**config.mk**
```make
export PLATFORM = asap7
export DESIGN_NAME = pipe_hazard_ctrl
export DESIGN_NICKNAME = d
export VERILOG_FILES = /design/src/rtl/pipe_hazard_ctrl_pkg.sv /design/src/rtl/pipe_hazard_ctrl_muldiv_tracker.sv /design/src/rtl/pipe_hazard_ctrl.sv
export SDC_FILE = /design/constraint.sdc
export NUM_CORES = 1
export LEC_CHECK = 0
export BUFFER_PORTS_ARGS = -buffer_cell BUFx4_ASAP7_75t_R
export CAP_MARGIN = 20
export CORE_MARGIN = 1.2
export CORE_UTILIZATION = 40
export CORNER = TC
export CTS_BUF_LIST = BUFx8_ASAP7_75t_R
export DETAILED_ROUTE_END_ITERATION = 16
export HOLD_SLACK_MARGIN = 8.0
export PLACE_DENSITY = 0.63
export SLEW_MARGIN = 0
export SYNTH_ARGS = -nofsm -noshare
export SYNTH_HDL_FRONTEND = slang
export SYNTH_HIERARCHICAL = 1
export SYNTH_MINIMUM_KEEP_SIZE = 0
export SYNTH_SLANG_ARGS = --single-unit
```
**constraint.sdc**
```tcl
# times in ps, capacitances in fF
create_clock -name clk -period 1047 [get_ports clk]
set_clock_uncertainty 5 [all_clocks]
set_input_delay 157.05 -clock clk [delete_from_list [all_inputs] [get_ports clk]]
set_output_delay 157.05 -clock clk [all_outputs]
set_load 2 [all_outputs]
```
**src/rtl/pipe_hazard_ctrl_pkg.sv**
```systemverilog
// Shared definitions for the pipeline hazard controller: forwarding select
// encodings, mul/div tracker state type and a register-match helper.
package pipe_hazard_ctrl_pkg;

    localparam logic [1:0] FWD_RF    = 2'b00;
    localparam logic [1:0] FWD_EXMEM = 2'b10;
    localparam logic [1:0] FWD_MEMWB = 2'b01;

    typedef logic [1:0] md_state_t;

    localparam md_state_t MD_IDLE = 2'd0;
    localparam md_state_t MD_BUSY = 2'd1;
    localparam md_state_t MD_DONE = 2'd2;

    // Source register matches a destination; $zero never matches
    function automatic logic src_match(input logic used, input logic [4:0] src,
                                       input logic [4:0] dst);
        return used && (src != 5'd0) && (src == dst);
    endfunction

    // EX/MEM result has priority over MEM/WB
    function automatic logic [1:0] fwd_sel(input logic ex_hit, input logic mem_hit);
        if (ex_hit) begin
            return FWD_EXMEM;
        end else if (mem_hit) begin
            return FWD_MEMWB;
        end
        return FWD_RF;
    endfunction

endpackage

```
**src/rtl/pipe_hazard_ctrl_muldiv_tracker.sv**
```systemverilog
// Tracks occupancy of the multi-cycle mul/div unit (IDLE -> BUSY -> DONE).
module muldiv_tracker
    import pipe_hazard_ctrl_pkg::*;
#(
    parameter int unsigned MULDIV_CYCLES = 4
) (
    input  logic clk,
    input  logic rst_n,
    input  logic start_ok,
    output logic busy
);

    localparam int unsigned CNT_W = 4;

    md_state_t         state_q, state_d;
    logic [CNT_W-1:0]  cnt_q, cnt_d;

    // Next-state and down-counter logic
    always_comb begin
        state_d = state_q;
        cnt_d   = cnt_q;
        case (state_q)
            MD_IDLE: begin
                if (start_ok) begin
                    state_d = MD_BUSY;
                    cnt_d   = CNT_W'(MULDIV_CYCLES - 1);
                end
            end
            MD_BUSY: begin
                if (cnt_q == '0) begin
                    state_d = MD_DONE;
                end else begin
                    cnt_d = cnt_q - CNT_W'(1);
                end
            end
            MD_DONE: begin
                if (start_ok) begin
                    state_d = MD_BUSY;
                    cnt_d   = CNT_W'(MULDIV_CYCLES - 1);
                end else begin
                    state_d = MD_IDLE;
                end
            end
            default: begin
                state_d = MD_IDLE;
                cnt_d   = '0;
            end
        endcase
    end

    // State, counter and registered busy flag
    always_ff @(posedge clk or negedge rst_n) begin
        if (!rst_n) begin
            state_q <= MD_IDLE;
            cnt_q   <= '0;
            busy    <= 1'b0;
        end else begin
            state_q <= state_d;
            cnt_q   <= cnt_d;
            busy    <= (state_d == MD_BUSY);
        end
    end

endmodule

```
**src/rtl/pipe_hazard_ctrl.sv**
```systemverilog
// Pipeline hazard controller: load-use / hi-lo stalls, branch flush,
// registered EX operand forwarding and stall statistics.
// Optional feature: define FORWARDING_EN to enable forwarding; otherwise
// every RAW dependency on EX or MEM stalls and fwd_a/fwd_b stay 00.
module pipe_hazard_ctrl
    import pipe_hazard_ctrl_pkg::*;
#(
    parameter int unsigned MULDIV_CYCLES = 4,
    parameter int unsigned STALL_CNT_W   = 16
) (
    input  logic                   clk,
    input  logic                   rst_n,
    input  logic [4:0]             id_rs,
    input  logic [4:0]             id_rt,
    input  logic                   id_uses_rs,
    input  logic                   id_uses_rt,
    input  logic [4:0]             ex_rd,
    input  logic [4:0]             mem_rd,
    input  logic                   ex_regwrite,
    input  logic                   ex_memread,
    input  logic                   mem_regwrite,
    input  logic                   ex_branch_taken,
    input  logic                   id_muldiv_start,
    input  logic                   id_reads_hilo,
    output logic                   pc_stall,
    output logic                   ifid_stall,
    output logic                   idex_bubble,
    output logic                   ifid_flush,
    output logic [1:0]             fwd_a,
    output logic [1:0]             fwd_b,
    output logic                   muldiv_busy,
    output logic [STALL_CNT_W-1:0] stall_count
);

    logic rs_ex, rt_ex, rs_mem, rt_mem;
    logic load_use, hilo_stall, raw_stall, stall, start_ok;

    // Hazard detection against the instructions in EX and MEM
    always_comb begin
        rs_ex      = src_match(id_uses_rs, id_rs, ex_rd);
        rt_ex      = src_match(id_uses_rt, id_rt, ex_rd);
        rs_mem     = src_match(id_uses_rs, id_rs, mem_rd);
        rt_mem     = src_match(id_uses_rt, id_rt, mem_rd);
        load_use   = ex_memread & (rs_ex | rt_ex);
        hilo_stall = muldiv_busy & (id_reads_hilo | id_muldiv_start);
`ifdef FORWARDING_EN
        raw_stall  = 1'b0;
`else
        raw_stall  = (ex_regwrite & (rs_ex | rt_ex)) | (mem_regwrite & (rs_mem | rt_mem));
`endif
        stall      = load_use | hilo_stall | raw_stall;
        start_ok   = id_muldiv_start & ~stall & ~ex_branch_taken;
    end

    // Pipeline control; a taken branch overrides any stall
    always_comb begin
        pc_stall    = 1'b0;
        ifid_stall  = 1'b0;
        idex_bubble = 1'b0;
        ifid_flush  = 1'b0;
        if (ex_branch_taken) begin
            ifid_flush  = 1'b1;
            idex_bubble = 1'b1;
        end else if (stall) begin
            pc_stall    = 1'b1;
            ifid_stall  = 1'b1;
            idex_bubble = 1'b1;
        end
    end

`ifdef FORWARDING_EN
    logic [1:0] fwd_a_d, fwd_b_d;

    // Forwarding select computed for the instruction about to enter EX
    always_comb begin
        fwd_a_d = fwd_sel(ex_regwrite & rs_ex, mem_regwrite & rs_mem);
        fwd_b_d = fwd_sel(ex_regwrite & rt_ex, mem_regwrite & rt_mem);
    end

    // Forwarding selects travel with the instruction into EX
    always_ff @(posedge clk or negedge rst_n) begin
        if (!rst_n) begin
            fwd_a <= FWD_RF;
            fwd_b <= FWD_RF;
        end else if (idex_bubble) begin
            fwd_a <= FWD_RF;
            fwd_b <= FWD_RF;
        end else if (!ifid_stall) begin
            fwd_a <= fwd_a_d;
            fwd_b <= fwd_b_d;
        end
    end
`else
    assign fwd_a = FWD_RF;
    assign fwd_b = FWD_RF;
`endif

    // Saturating count of genuine stall cycles
    always_ff @(posedge clk or negedge rst_n) begin
        if (!rst_n) begin
            stall_count <= '0;
        end else if (stall && !ex_branch_taken && !(&stall_count)) begin
            stall_count <= stall_count + STALL_CNT_W'(1);
        end
    end

    muldiv_tracker #(
        .MULDIV_CYCLES (MULDIV_CYCLES)
    ) u_muldiv (
        .clk      (clk),
        .rst_n    (rst_n),
        .start_ok (start_ok),
        .busy     (muldiv_busy)
    );

endmodule

```
==> flow_results.xml, run 1 <==
<?xml version="1.0" encoding="UTF-8"?>
<metrics>
  <group name="run_status">
    <metric name="outcome" unit="">complete, no violations</metric>
  </group>
  <group name="clocking">
    <metric name="holdBufCountCts" unit="">0</metric>
    <metric name="clock_latency" unit="ps">45</metric>
    <metric name="clock_tree.root_cell" unit="">BUFx8_ASAP7_75t_R</metric>
    <metric name="cts-buffers-inserted" unit="">3</metric>
    <metric name="tritoncts_clock_tree" unit="">done</metric>
    <metric name="cts.reportedPaths.clkPinSlew" unit="ps">15</metric>
    <metric name="post_cts.resized_instances" unit="">0</metric>
    <metric name="htreeDepth" unit="">1</metric>
    <metric name="clockBufferDepth" unit="">2</metric>
    <metric name="cts.sink_count" unit="">22</metric>
    <metric name="cts_post_setup_buffers_inserted" unit="">0</metric>
  </group>
  <group name="sta">
    <metric name="finalSetupTns" unit="ps">0</metric>
    <metric name="setup_violations" unit="">0</metric>
    <metric name="maxClockFrequency" unit="MHz">1794</metric>
    <metric name="hold_violations" unit="">0</metric>
    <metric name="fin_crit_sh" unit="%">53.24</metric>
    <metric name="layout_min_cycle_time" unit="ps">557.4</metric>
    <metric name="grt_setup_unrepaired" unit="">no</metric>
    <metric name="worst-slew-pin-transition" unit="ps">84.86</metric>
    <metric name="worst_slew_margin_relative_to_its_limit" unit="%">73.48</metric>
    <metric name="drv_slew" unit="">0</metric>
  </group>
  <group name="layout">
    <metric name="mostFrequentLayoutCells" unit="">50 x BUFx4_ASAP7_75t_R, 25 x XNOR2x2_ASAP7_75t_R, 24 x INVx1_ASAP7_75t_R</metric>
    <metric name="filler_cell_count" unit="">295</metric>
    <metric name="final_util" unit="%">55.77</metric>
    <metric name="post_route_cells_drive_above_1_share" unit="%">43.61</metric>
    <metric name="nets" unit="">258</metric>
    <metric name="synthToLayoutAreaGrowth" unit="%">33.98</metric>
    <metric name="layout.cells.most_common" unit="">BUFx4_ASAP7_75t_R</metric>
    <metric name="antenna-diode-count" unit="">0</metric>
  </group>
  <group name="global_route">
    <metric name="grt.total_usage" unit="%">5.558</metric>
    <metric name="wire_length_of_the_first_global_routing_pass" unit="um">709</metric>
    <metric name="gr-total-overflow" unit="">0</metric>
    <metric name="grt_start_max_net_pins" unit="">23</metric>
    <metric name="first_global_vias" unit="">1544</metric>
  </group>
  <group name="synth">
    <metric name="synth.lib_cells_used.distinct" unit="">34</metric>
    <metric name="synthesis.instances" unit="">158</metric>
    <metric name="synth_cell_area" unit="um2">22.61</metric>
    <metric name="synth_sequential_area_ratio" unit="%">36.88</metric>
    <metric name="postSynthAreaPerCell" unit="um2">0.1431</metric>
    <metric name="ys_ff_latch" unit="">22</metric>
    <metric name="yosysWarningCount" unit="">33</metric>
  </group>
  <group name="setup_path">
    <metric name="crit_arrival" unit="ps">395</metric>
    <metric name="worstPathCellList" unit="">BUFx4 &gt; XNOR2x2 &gt; AND4x1 &gt; OA211x2 &gt; AO221x1 &gt; NOR2x1 &gt; OR2x2 &gt; INVx1 &gt; BUFx4</metric>
    <metric name="critical_path.slowest_cell" unit="">AO221x1_ASAP7_75t_R</metric>
    <metric name="worst_path_most_repeated_cell" unit="">BUFx4_ASAP7_75t_R</metric>
    <metric name="critical_path_class" unit="">in2out</metric>
    <metric name="timing.critical_path.slowest_cell_delay" unit="ps">35</metric>
    <metric name="path_delay_family" unit="">simple AND/OR/NAND/NOR gates</metric>
    <metric name="start_kind" unit="">primary input</metric>
    <metric name="cp_data_required_time" unit="ps">885</metric>
    <metric name="timing.critical_path.fanout_max" unit="">3</metric>
    <metric name="setup.worst_path.end_class" unit="">primary output</metric>
    <metric name="cp_num_buf_inv" unit="">3</metric>
  </group>
  <group name="power">
    <metric name="share_clk_of_total_power" unit="%">18.2</metric>
    <metric name="combPwrFrac" unit="%">45.9</metric>
    <metric name="netSwitchingPower" unit="W">0.00004066</metric>
    <metric name="leakage_power_summed_over_all_cells" unit="nW">23.94</metric>
    <metric name="seq_power_share" unit="%">35.9</metric>
    <metric name="worst_ir_drop_vdd" unit="V">0.0008217</metric>
    <metric name="powerDensity" unit="nW/um2">3773</metric>
    <metric name="cellInternalPower" unit="W">0.00007363</metric>
    <metric name="power.share.switching" unit="%">35.57</metric>
  </group>
  <group name="floorplanning">
    <metric name="fp.dieW" unit="um">9.918</metric>
    <metric name="core-area" unit="um2">54.33</metric>
    <metric name="ios" unit="">55</metric>
    <metric name="die_area" unit="um2">98.37</metric>
    <metric name="initial_utilization" unit="%">41.63</metric>
    <metric name="floorplan_row_count" unit="">27</metric>
    <metric name="floorplan.die.height" unit="um">9.918</metric>
  </group>
  <group name="routing">
    <metric name="ant_nets" unit="">0</metric>
    <metric name="initial_drc_count" unit="">22</metric>
    <metric name="post_drt_wl_per_cell" unit="um">1.509</metric>
    <metric name="vias" unit="">1571</metric>
    <metric name="routed_wirelength" unit="um">424</metric>
    <metric name="drc_errors" unit="">0</metric>
    <metric name="vias_per_cell" unit="">5.591</metric>
    <metric name="detailedRoute.firstPassIterationCount" unit="">2</metric>
  </group>
  <group name="placement">
    <metric name="gp_congestion" unit="">0.5355</metric>
    <metric name="placement.io_buffers" unit="">50</metric>
    <metric name="place.detailed.hpwl" unit="um">367.7</metric>
  </group>
  <group name="worst_hold_path">
    <metric name="hp-class" unit="">reg2reg</metric>
  </group>
  <group name="job">
    <metric name="cap_violations" unit="">0</metric>
  </group>
</metrics>
==> path summary, 6_finish.rpt <==
check | startpoint | to | slack (ps) | cells after the start
worst max-delay path | id_rs[4] | pc_stall | 490 | 9
worst min-delay path | stall_count[15]$_DFFE_PN0P_ | stall_count[15]$_DFFE_PN0P_ | 54 | 1
worst max register to register | stall_count[2]$_DFFE_PN0P_ | stall_count[5]$_DFFE_PN0P_ | 645 | 7
worst min register to register | stall_count[15]$_DFFE_PN0P_ | stall_count[15]$_DFFE_PN0P_ | 54 | 1
max in group asynchronous | rst_n | stall_count[15]$_DFFE_PN0P_ | 907 | 1
min in group asynchronous | rst_n | stall_count[2]$_DFFE_PN0P_ | 113 | 1
==> power groups by stage <==
stage / registers, W / logic, W / clock network [W]
CTS: 0.0000410 / 0.0000529 / 0.0000211
finish: 0.0000410 / 0.0000525 / 0.0000208
global route: 0.0000418 / 0.0000554 / 0.0000219
global placement: 0.0000415 / 0.0000528 / 0
detailed placement: 0.0000416 / 0.0000528 / 0
floorplan: 0.0000392 / 0.0000395 / 0
==> worst register-to-register path: stages, from the launching register on <==
cell and delay, ps:
DFFASRHQNx1_ASAP7_75t_R 75, OR5x1_ASAP7_75t_R 65, OR4x1_ASAP7_75t_R 49, OR3x1_ASAP7_75t_R 41, OR2x2_ASAP7_75t_R 27, OA211x2_ASAP7_75t_R 57, AND3x1_ASAP7_75t_R 35, XNOR2x2_ASAP7_75t_R 30
==> synthesized netlist by cell type <==
cell                     number  share of area, %
OR5x1_ASAP7_75t_R             1              0.52
AND4x1_ASAP7_75t_R            6               2.7
AND2x2_ASAP7_75t_R            4               1.5
AND3x2_ASAP7_75t_R            3               1.4
DFFASRHQNx1_ASAP7_75t_R      22                37
AO221x1_ASAP7_75t_R           1              0.64
OAI21x1_ASAP7_75t_R           1              0.52
BUFx6f_ASAP7_75t_R            1              0.64
OR3x1_ASAP7_75t_R             5               1.9
OAI22x1_ASAP7_75t_R           1              0.64
NOR2x1_ASAP7_75t_R            8               3.1
TIELOx1_ASAP7_75t_R           1              0.19
AOI22x1_ASAP7_75t_R           1              0.64
OR4x1_ASAP7_75t_R             6               2.7
AO22x1_ASAP7_75t_R            2               1.2
XNOR2x2_ASAP7_75t_R          25                18
OA211x2_ASAP7_75t_R           3               1.5
NOR3x1_ASAP7_75t_R            1              0.71
BUFx4f_ASAP7_75t_R            1              0.52
AND4x2_ASAP7_75t_R            1              0.52
OA21x2_ASAP7_75t_R            4               1.8
XNOR2x1_ASAP7_75t_R           5               3.9
OA31x2_ASAP7_75t_R            1              0.97
OR2x2_ASAP7_75t_R             2              0.77
TIEHIx1_ASAP7_75t_R           2              0.39
AND5x1_ASAP7_75t_R            3               1.5
NAND2x1_ASAP7_75t_R           5               1.9
INVx4_ASAP7_75t_R             1              0.39
INVx1_ASAP7_75t_R            24               4.6
AOI21x1_ASAP7_75t_R           5               2.6
AND3x4_ASAP7_75t_R            1              0.90
AO32x1_ASAP7_75t_R            1              0.52
BUFx2_ASAP7_75t_R             6               1.9
AND3x1_ASAP7_75t_R            4               1.5
==> logic make-up after synthesis <==
family	share of synthesized area, %
AO/OA/AOI/OAI	11.03
XOR/XNOR	21.60
buffers and inverters	8.124
flip-flops	36.88
other	0.5803
AND/OR/NAND/NOR	21.79
==> stage by stage <==
| stage | hold slack, ps | area [um2] | worst slack [ps] | power [W] | instances |
|---|---|---|---|---|---|
| after floorplan | 51.51 | 23.62 | 522.1 | 0.00007867 | 181 |
| after global placement | 54.00 | 29.60 | 491.9 | 0.00009432 | 277 |
| after detailed placement | 54.55 | 29.60 | 490.3 | 0.00009444 | 277 |
| after CTS | 54.23 | 30.30 | 489.9 | 0.0001150 | 281 |
| after global routing | 56.27 | 30.30 | 480.0 | 0.0001191 | 281 |
| final | 53.81 | 30.30 | 489.6 | 0.0001143 | 281 |
==> sequential cells by signal, summed over array words and instances, names as in the netlist <==
signal	count
stall_count	16
u_muldiv/cnt_q	4
u_muldiv/state_q	2
==> cell type report <==
class                   instances  area [um2]  share of cell area [%]
multi-input cells             100       12.31                   40.62
flip-flops and latches         22       8.340                   27.53
repair buffers                 50       5.103                   16.84
well taps                      54       1.575                   5.197
inverters                      25       1.137                   3.754
tie cells                      26       1.137                   3.754
clock buffers                   4      0.6998                   2.310
==> routing by layer <==
layer | routed length [um] | GRT usage (%) | part of all wire (%) | vias up
M1 | - | - | - | 628
M2 | 154 | 10.72 | 36 | 830
M3 | 188 | 10.53 | 44 | 94
M4 | 63 | 4.071 | 15 | 19
M5 | 17 | 2.050 | 4.0 | 0
M6 | 0 | 0 | 0 | 0
M7 | 0 | 0 | 0 | -
Note: power is estimated with default switching activity, not from simulation.
==> inputs of run 2 (changes only) <==
- clock period: 1047 -> 524 ps (I/O delays scaled with it)
==> run 2 against run 1 <==
  * Largest power group unchanged
  * Sequential share of layout area up 0.16 points
  * Highest routed layer unchanged
  * Sequential cell count unchanged
  * Critical endpoint is now stall_count[5]$_DFFE_PN0P_
  * Clock-buffer cell count is 1 lower
==> flow_results.xml, run 2 (synthesis results as in run 1) <==
<?xml version="1.0" encoding="UTF-8"?>
<metrics>
  <group name="sta">
    <metric name="postLayoutSetupSlackWorst" unit="ps">122.5</metric>
    <metric name="worst_slew_margin_relative_to_its_limit" unit="%">73.95</metric>
    <metric name="grt_setup_unrepaired" unit="">no</metric>
    <metric name="setup_violations" unit="">0</metric>
    <metric name="finalSetupTns" unit="ps">0</metric>
    <metric name="worst-slew-pin-transition" unit="ps">83.35</metric>
    <metric name="hold_violations" unit="">0</metric>
    <metric name="drv_slew" unit="">0</metric>
    <metric name="maxClockFrequency" unit="MHz">2491</metric>
    <metric name="fin_crit_sh" unit="%">76.62</metric>
    <metric name="layout_min_cycle_time" unit="ps">401.5</metric>
  </group>
  <group name="power">
    <metric name="leakage_power_summed_over_all_cells" unit="nW">23.70</metric>
    <metric name="power" unit="W">0.0002216</metric>
    <metric name="worst_ir_drop_vdd" unit="V">0.002193</metric>
    <metric name="powerDensity" unit="nW/um2">7357</metric>
  </group>
  <group name="layout">
    <metric name="finish.cell_count_without_fillers" unit="">280</metric>
    <metric name="post_route_cells_drive_above_1_share" unit="%">43.36</metric>
    <metric name="mostFrequentLayoutCells" unit="">50 x BUFx4_ASAP7_75t_R, 25 x XNOR2x2_ASAP7_75t_R, 24 x INVx1_ASAP7_75t_R</metric>
    <metric name="synthToLayoutAreaGrowth" unit="%">33.20</metric>
    <metric name="post-route-cell-area" unit="um2">30.12</metric>
    <metric name="layout.cells.most_common" unit="">BUFx4_ASAP7_75t_R</metric>
    <metric name="filler_cell_count" unit="">297</metric>
    <metric name="antenna-diode-count" unit="">0</metric>
    <metric name="largest_register_ff_count" unit="">16</metric>
    <metric name="largest-register" unit="">stall_count</metric>
    <metric name="layout.area.seq" unit="um2">8.340</metric>
    <metric name="multi_input_comb_area" unit="um2">12.31</metric>
    <metric name="nets" unit="">258</metric>
    <metric name="layout_top_registers" unit="">stall_count: 16 flops, u_muldiv/cnt_q: 4 flops, u_muldiv/state_q: 2 flops</metric>
  </group>
  <group name="global_route">
    <metric name="gr-total-overflow" unit="">0</metric>
    <metric name="wire_length_of_the_first_global_routing_pass" unit="um">710</metric>
    <metric name="grt.total_usage" unit="%">5.573</metric>
    <metric name="grt_start_max_net_pins" unit="">23</metric>
    <metric name="first_global_vias" unit="">1536</metric>
  </group>
  <group name="setup_path">
    <metric name="start_kind" unit="">register</metric>
    <metric name="cp_data_required_time" unit="ps">548</metric>
    <metric name="timing.critical_path.fanout_max" unit="">14</metric>
    <metric name="reg2reg_depth" unit="">7</metric>
    <metric name="rrSetupSlack" unit="ps">123</metric>
    <metric name="setup.worst_path.end_class" unit="">register</metric>
    <metric name="critical_path.slowest_cell" unit="">DFFASRHQNx1_ASAP7_75t_R</metric>
    <metric name="critical_path_class" unit="">reg2reg</metric>
    <metric name="path_delay_family" unit="">simple AND/OR/NAND/NOR gates</metric>
    <metric name="cp_num_buf_inv" unit="">0</metric>
    <metric name="crit_arrival" unit="ps">425</metric>
    <metric name="worstPathCellList" unit="">OR5x1 &gt; OR4x1 &gt; OR3x1 &gt; OR2x2 &gt; OA211x2 &gt; AND3x1 &gt; XNOR2x2</metric>
    <metric name="r2r_start" unit="">stall_count[2]$_DFFE_PN0P_</metric>
    <metric name="timing.critical_path.slowest_cell_delay" unit="ps">75</metric>
    <metric name="critical_path.reg2reg.endpoint" unit="">stall_count[5]$_DFFE_PN0P_</metric>
  </group>
  <group name="routing">
    <metric name="initial_drc_count" unit="">22</metric>
    <metric name="routed_wirelength" unit="um">429</metric>
    <metric name="vias_per_cell" unit="">5.568</metric>
    <metric name="detailedRoute.firstPassIterationCount" unit="">3</metric>
    <metric name="vias" unit="">1559</metric>
    <metric name="post_drt_wl_per_cell" unit="um">1.532</metric>
    <metric name="ant_nets" unit="">0</metric>
    <metric name="drc_errors" unit="">0</metric>
  </group>
  <group name="floorplanning">
    <metric name="floorplan.die.height" unit="um">9.918</metric>
    <metric name="ios" unit="">55</metric>
    <metric name="fp.dieW" unit="um">9.918</metric>
    <metric name="core-area" unit="um2">54.33</metric>
    <metric name="die_area" unit="um2">98.37</metric>
    <metric name="floorplan_row_count" unit="">27</metric>
    <metric name="initial_utilization" unit="%">41.63</metric>
  </group>
  <group name="clocking">
    <metric name="tritoncts_clock_tree" unit="">done</metric>
    <metric name="cts_post_setup_buffers_inserted" unit="">0</metric>
    <metric name="holdBufCountCts" unit="">0</metric>
    <metric name="clock_tree.root_cell" unit="">BUFx8_ASAP7_75t_R</metric>
    <metric name="cts.sink_count" unit="">22</metric>
    <metric name="clockBufferDepth" unit="">2</metric>
    <metric name="cts.reportedPaths.clkPinSlew" unit="ps">16</metric>
    <metric name="post_cts.resized_instances" unit="">0</metric>
    <metric name="clock_latency" unit="ps">45</metric>
    <metric name="htreeDepth" unit="">1</metric>
    <metric name="cts-buffers-inserted" unit="">3</metric>
  </group>
  <group name="job">
    <metric name="cap_violations" unit="">0</metric>
  </group>
  <group name="placement">
    <metric name="place_inst" unit="">277</metric>
    <metric name="pre_cts_ws" unit="ps">125.0</metric>
    <metric name="dpl-instance-area" unit="um2">29.60</metric>
    <metric name="placement.io_buffers" unit="">50</metric>
    <metric name="place.detailed.hpwl" unit="um">374.6</metric>
    <metric name="gp_congestion" unit="">0.5286</metric>
  </group>
  <group name="worst_hold_path">
    <metric name="hp-class" unit="">in2async</metric>
  </group>
  <group name="run_status">
    <metric name="outcome" unit="">complete, no violations</metric>
  </group>
</metrics>
## run 2: cell types whose count changed in the layout (fill, tap and decap cells not counted), sizes merged
cell | before | now
BUF | 54 | 53
## run 2: report_power, final
group / switching [W] / internal, W
Combinational: 0.0000478 / 0.0000573
Clock: 0.0000149 / 0.0000196
Sequential: 0.0000180 / 0.0000640
## run 2: layer usage
metal,vias up,track usage [%],wire [um]
M1,625,-,-
M2,823,11.55,166
M3,95,10.59,191
M4,16,3.618,57
M5,0,1.581,13
M6,0,0,0
M7,-,0,0
## run 2: how the worst max path moves through the flow
stage / startpoint / endpoint / slack, ps / cells past startpoint
3_5_place_dp: id_rs[4] / pc_stall / 125 / 9
6_report: stall_count[2]$_DFFE_PN0P_ / stall_count[5]$_DFFE_PN0P_ / 123 / 7
2_1_floorplan: stall_count[2]$_DFFE_PN0P_ / stall_count[2]$_DFFE_PN0P_ / 150 / 8
5_1_grt: stall_count[2]$_DFFE_PN0P_ / stall_count[5]$_DFFE_PN0P_ / 113 / 7
4_1_cts: stall_count[2]$_DFFE_PN0P_ / stall_count[5]$_DFFE_PN0P_ / 123 / 7
3_3_place_gp: id_rs[4] / ifid_stall / 126 / 9
## run 2: area by class of cell
type                            instances  share of cell area (%)
Inverter                               25                   3.775
Multi-Input combinational cell        100                   40.85
Sequential cell                        22                   27.69
Timing Repair Buffer                   50                   16.94
Clock buffer                            3                   1.742
Tie cell                               26                   3.775
Tap cell                               54                   5.227
## run 2: through the flow
step                util [%]  hold WS (ps)
floorplan                  -         51.51
global placement       54.48         54.61
detailed placement     54.48         55.53
CTS                    55.45         36.04
global route           55.45         34.06
finish                 55.45         34.53
==> inputs of run 3 (changes only) <==
- clock period: 524 -> 390 ps (I/O delays scaled with it)
==> run 3 against run 2 <==
  * Clock-buffer cell count rose by 1
  * Via count up 2.0%
  * Die area stayed put
  * Critical path depth is the same
  * Total power up 43%
  * Worst setup slack worse by 100 ps
  * Hold slack worse by 19 ps
  * Non-clock buffer count grew 8
  * Clock power is 62% higher
  * Combinational power grew 50%
  * Utilization rose by 1.6 points
  * First-iteration DRC count is 82% lower
  * Critical path type is now reg2out
  * Largest power group unchanged
==> flow_results.xml, run 3 (synthesis results as in run 1) <==
<?xml version="1.0" encoding="UTF-8"?>
<metrics>
  <group name="run_status">
    <metric name="outcome" unit="">complete, no violations</metric>
  </group>
  <group name="clocking">
    <metric name="cts.reportedPaths.clkPinSlew" unit="ps">16</metric>
    <metric name="clock_latency" unit="ps">45</metric>
    <metric name="htreeDepth" unit="">1</metric>
    <metric name="cts-buffers-inserted" unit="">3</metric>
    <metric name="clockBufferDepth" unit="">2</metric>
    <metric name="clock_tree.root_cell" unit="">BUFx8_ASAP7_75t_R</metric>
    <metric name="cts.sink_count" unit="">22</metric>
    <metric name="holdBufCountCts" unit="">0</metric>
    <metric name="tritoncts_clock_tree" unit="">done</metric>
    <metric name="post_cts.resized_instances" unit="">0</metric>
    <metric name="cts_post_setup_buffers_inserted" unit="">0</metric>
  </group>
  <group name="routing">
    <metric name="detailedRoute.firstPassIterationCount" unit="">2</metric>
    <metric name="routed_wirelength" unit="um">438</metric>
    <metric name="initial_drc_count" unit="">4</metric>
    <metric name="drc_errors" unit="">0</metric>
    <metric name="topRoutingLayerUsed" unit="">M5</metric>
    <metric name="post_drt_wl_per_cell" unit="um">1.516</metric>
    <metric name="vias" unit="">1590</metric>
    <metric name="ant_nets" unit="">0</metric>
    <metric name="detailroute.wirelength.m3" unit="um">205</metric>
    <metric name="m2_wl" unit="um">162</metric>
    <metric name="vias_per_cell" unit="">5.502</metric>
    <metric name="route.m4.wl" unit="um">55</metric>
  </group>
  <group name="setup_path">
    <metric name="timing.critical_path.fanout_max" unit="">8</metric>
    <metric name="start_kind" unit="">register</metric>
    <metric name="cp_data_required_time" unit="ps">327</metric>
    <metric name="timing.critical_path.slowest_cell_delay" unit="ps">91</metric>
    <metric name="crit_arrival" unit="ps">306</metric>
    <metric name="critical_path_class" unit="">reg2out</metric>
    <metric name="setup.worst_path.end_class" unit="">primary output</metric>
    <metric name="worstPathCellList" unit="">INVx4 &gt; OA21x2 &gt; AO221x1 &gt; NOR2x1 &gt; OR2x2 &gt; INVx1 &gt; BUFx4</metric>
    <metric name="critical_path.slowest_cell" unit="">DFFASRHQNx1_ASAP7_75t_R</metric>
  </group>
  <group name="global_route">
    <metric name="grt.total_usage" unit="%">5.765</metric>
    <metric name="first_global_vias" unit="">1551</metric>
    <metric name="wire_length_of_the_first_global_routing_pass" unit="um">726</metric>
    <metric name="gr-total-overflow" unit="">0</metric>
    <metric name="grt_start_max_net_pins" unit="">23</metric>
  </group>
  <group name="power">
    <metric name="powerDensity" unit="nW/um2">10250</metric>
    <metric name="share_clk_of_total_power" unit="%">17.6</metric>
    <metric name="cellInternalPower" unit="W">0.0002061</metric>
    <metric name="netSwitchingPower" unit="W">0.0001117</metric>
    <metric name="leakage_power_summed_over_all_cells" unit="nW">25.18</metric>
    <metric name="worst_ir_drop_vdd" unit="V">0.002890</metric>
    <metric name="power" unit="W">0.0003178</metric>
    <metric name="combPwrFrac" unit="%">49.4</metric>
    <metric name="power.share.switching" unit="%">35.14</metric>
    <metric name="seq_power_share" unit="%">33.0</metric>
  </group>
  <group name="layout">
    <metric name="finish.cell_count_without_fillers" unit="">289</metric>
    <metric name="nets" unit="">266</metric>
    <metric name="post_route_cells_drive_above_1_share" unit="%">45.53</metric>
    <metric name="largest-register" unit="">stall_count</metric>
    <metric name="layout.cells.most_common" unit="">BUFx4_ASAP7_75t_R</metric>
    <metric name="multi_input_comb_area" unit="um2">12.31</metric>
    <metric name="filler_cell_count" unit="">308</metric>
    <metric name="layout.area.seq" unit="um2">8.340</metric>
    <metric name="synthToLayoutAreaGrowth" unit="%">37.07</metric>
    <metric name="mostFrequentLayoutCells" unit="">50 x BUFx4_ASAP7_75t_R, 25 x XNOR2x2_ASAP7_75t_R, 24 x INVx1_ASAP7_75t_R</metric>
    <metric name="largest_register_ff_count" unit="">16</metric>
    <metric name="antenna-diode-count" unit="">0</metric>
    <metric name="layout_top_registers" unit="">stall_count: 16 flops, u_muldiv/cnt_q: 4 flops, u_muldiv/state_q: 2 flops</metric>
  </group>
  <group name="sta">
    <metric name="grt_setup_unrepaired" unit="">no</metric>
    <metric name="worst-slew-pin-transition" unit="ps">82.51</metric>
    <metric name="hold-worst-slack" unit="ps">15.11</metric>
    <metric name="finalSetupTns" unit="ps">0</metric>
    <metric name="drv_slew" unit="">0</metric>
    <metric name="maxClockFrequency" unit="MHz">2710</metric>
    <metric name="hold_violations" unit="">0</metric>
    <metric name="worst_slew_margin_relative_to_its_limit" unit="%">74.22</metric>
    <metric name="layout_min_cycle_time" unit="ps">369.1</metric>
    <metric name="setup_violations" unit="">0</metric>
    <metric name="fin_crit_sh" unit="%">94.63</metric>
  </group>
  <group name="floorplanning">
    <metric name="initial_utilization" unit="%">41.63</metric>
    <metric name="ios" unit="">55</metric>
    <metric name="core-area" unit="um2">54.33</metric>
    <metric name="fp.dieW" unit="um">9.918</metric>
    <metric name="die_area" unit="um2">98.37</metric>
    <metric name="floorplan_row_count" unit="">27</metric>
    <metric name="floorplan.die.height" unit="um">9.918</metric>
  </group>
  <group name="placement">
    <metric name="place.detailed.hpwl" unit="um">383.8</metric>
    <metric name="placement.io_buffers" unit="">50</metric>
    <metric name="gp_congestion" unit="">0.5395</metric>
    <metric name="place_inst" unit="">285</metric>
  </group>
  <group name="worst_hold_path">
    <metric name="hp-class" unit="">in2async</metric>
  </group>
  <group name="job">
    <metric name="cap_violations" unit="">0</metric>
  </group>
</metrics>
run 3: cell count changes in the layout (fill, tap and decap cells not counted):
cell / previous run / this run
BUFx3_ASAP7_75t_R: 0 / 8
BUFx8_ASAP7_75t_R: 3 / 4
run 3: per-stage QoR:
stage	utilization (%)	setup WS, ps	area (um2)
final	57.06	20.93	31.00
after global routing	57.06	5.630	31.00
after CTS	57.06	17.63	31.00
after detailed placement	55.77	26.23	30.30
after global placement	55.77	27.87	30.30
after floorplan	-	15.98	23.62
run 3: per-layer routing:
metal	up-vias	global-route usage, %
M3	84	11.03
M1	641	-
M7	-	0
M5	0	1.880
M4	18	3.454
M6	0	0
M2	847	11.92
run 3: critical path, delay by kind of cell (launching register included):
kind / cells / cell delay [ps]
flip-flops: 1 / 91
buffers and inverters: 3 / 65
AO/OA/AOI/OAI: 2 / 60
AND/OR/NAND/NOR: 2 / 43
run 3: final timing paths:
path	startpoint	endpoint	slack (ps)	cells past startpoint
worst max-delay path	u_muldiv/state_q[0]$_DFF_PN0_	pc_stall	21	7
worst min-delay path	rst_n	stall_count[0]$_DFFE_PN0P_	15	1
worst max register to register	stall_count[4]$_DFFE_PN0P_	stall_count[5]$_DFFE_PN0P_	22	7
worst min register to register	stall_count[15]$_DFFE_PN0P_	stall_count[15]$_DFFE_PN0P_	54	1
max in group asynchronous	rst_n	stall_count[15]$_DFFE_PN0P_	349	1
min in group clk	ex_branch_taken	stall_count[14]$_DFFE_PN0P_	44	3
run 3: power by group through the flow:
stage                     logic (W)  registers [W]  clock network [W]
after floorplan            0.000106       0.000105                  0
after global placement     0.000158       0.000107                  0
after detailed placement   0.000158       0.000106                  0
after CTS                  0.000158       0.000105          0.0000567
after global routing       0.000166       0.000107          0.0000589
final                      0.000157       0.000105          0.0000559
run 3: layout make-up:
| class | count | share of cell area (%) |
|---|---|---|
| clock buffers | 4 | 2.258 |
| tie cells | 26 | 3.669 |
| inverters | 25 | 3.669 |
| well taps | 54 | 5.080 |
| flip-flops and latches | 22 | 26.90 |
| multi-input cells | 100 | 39.70 |
| repair buffers | 58 | 18.72 |
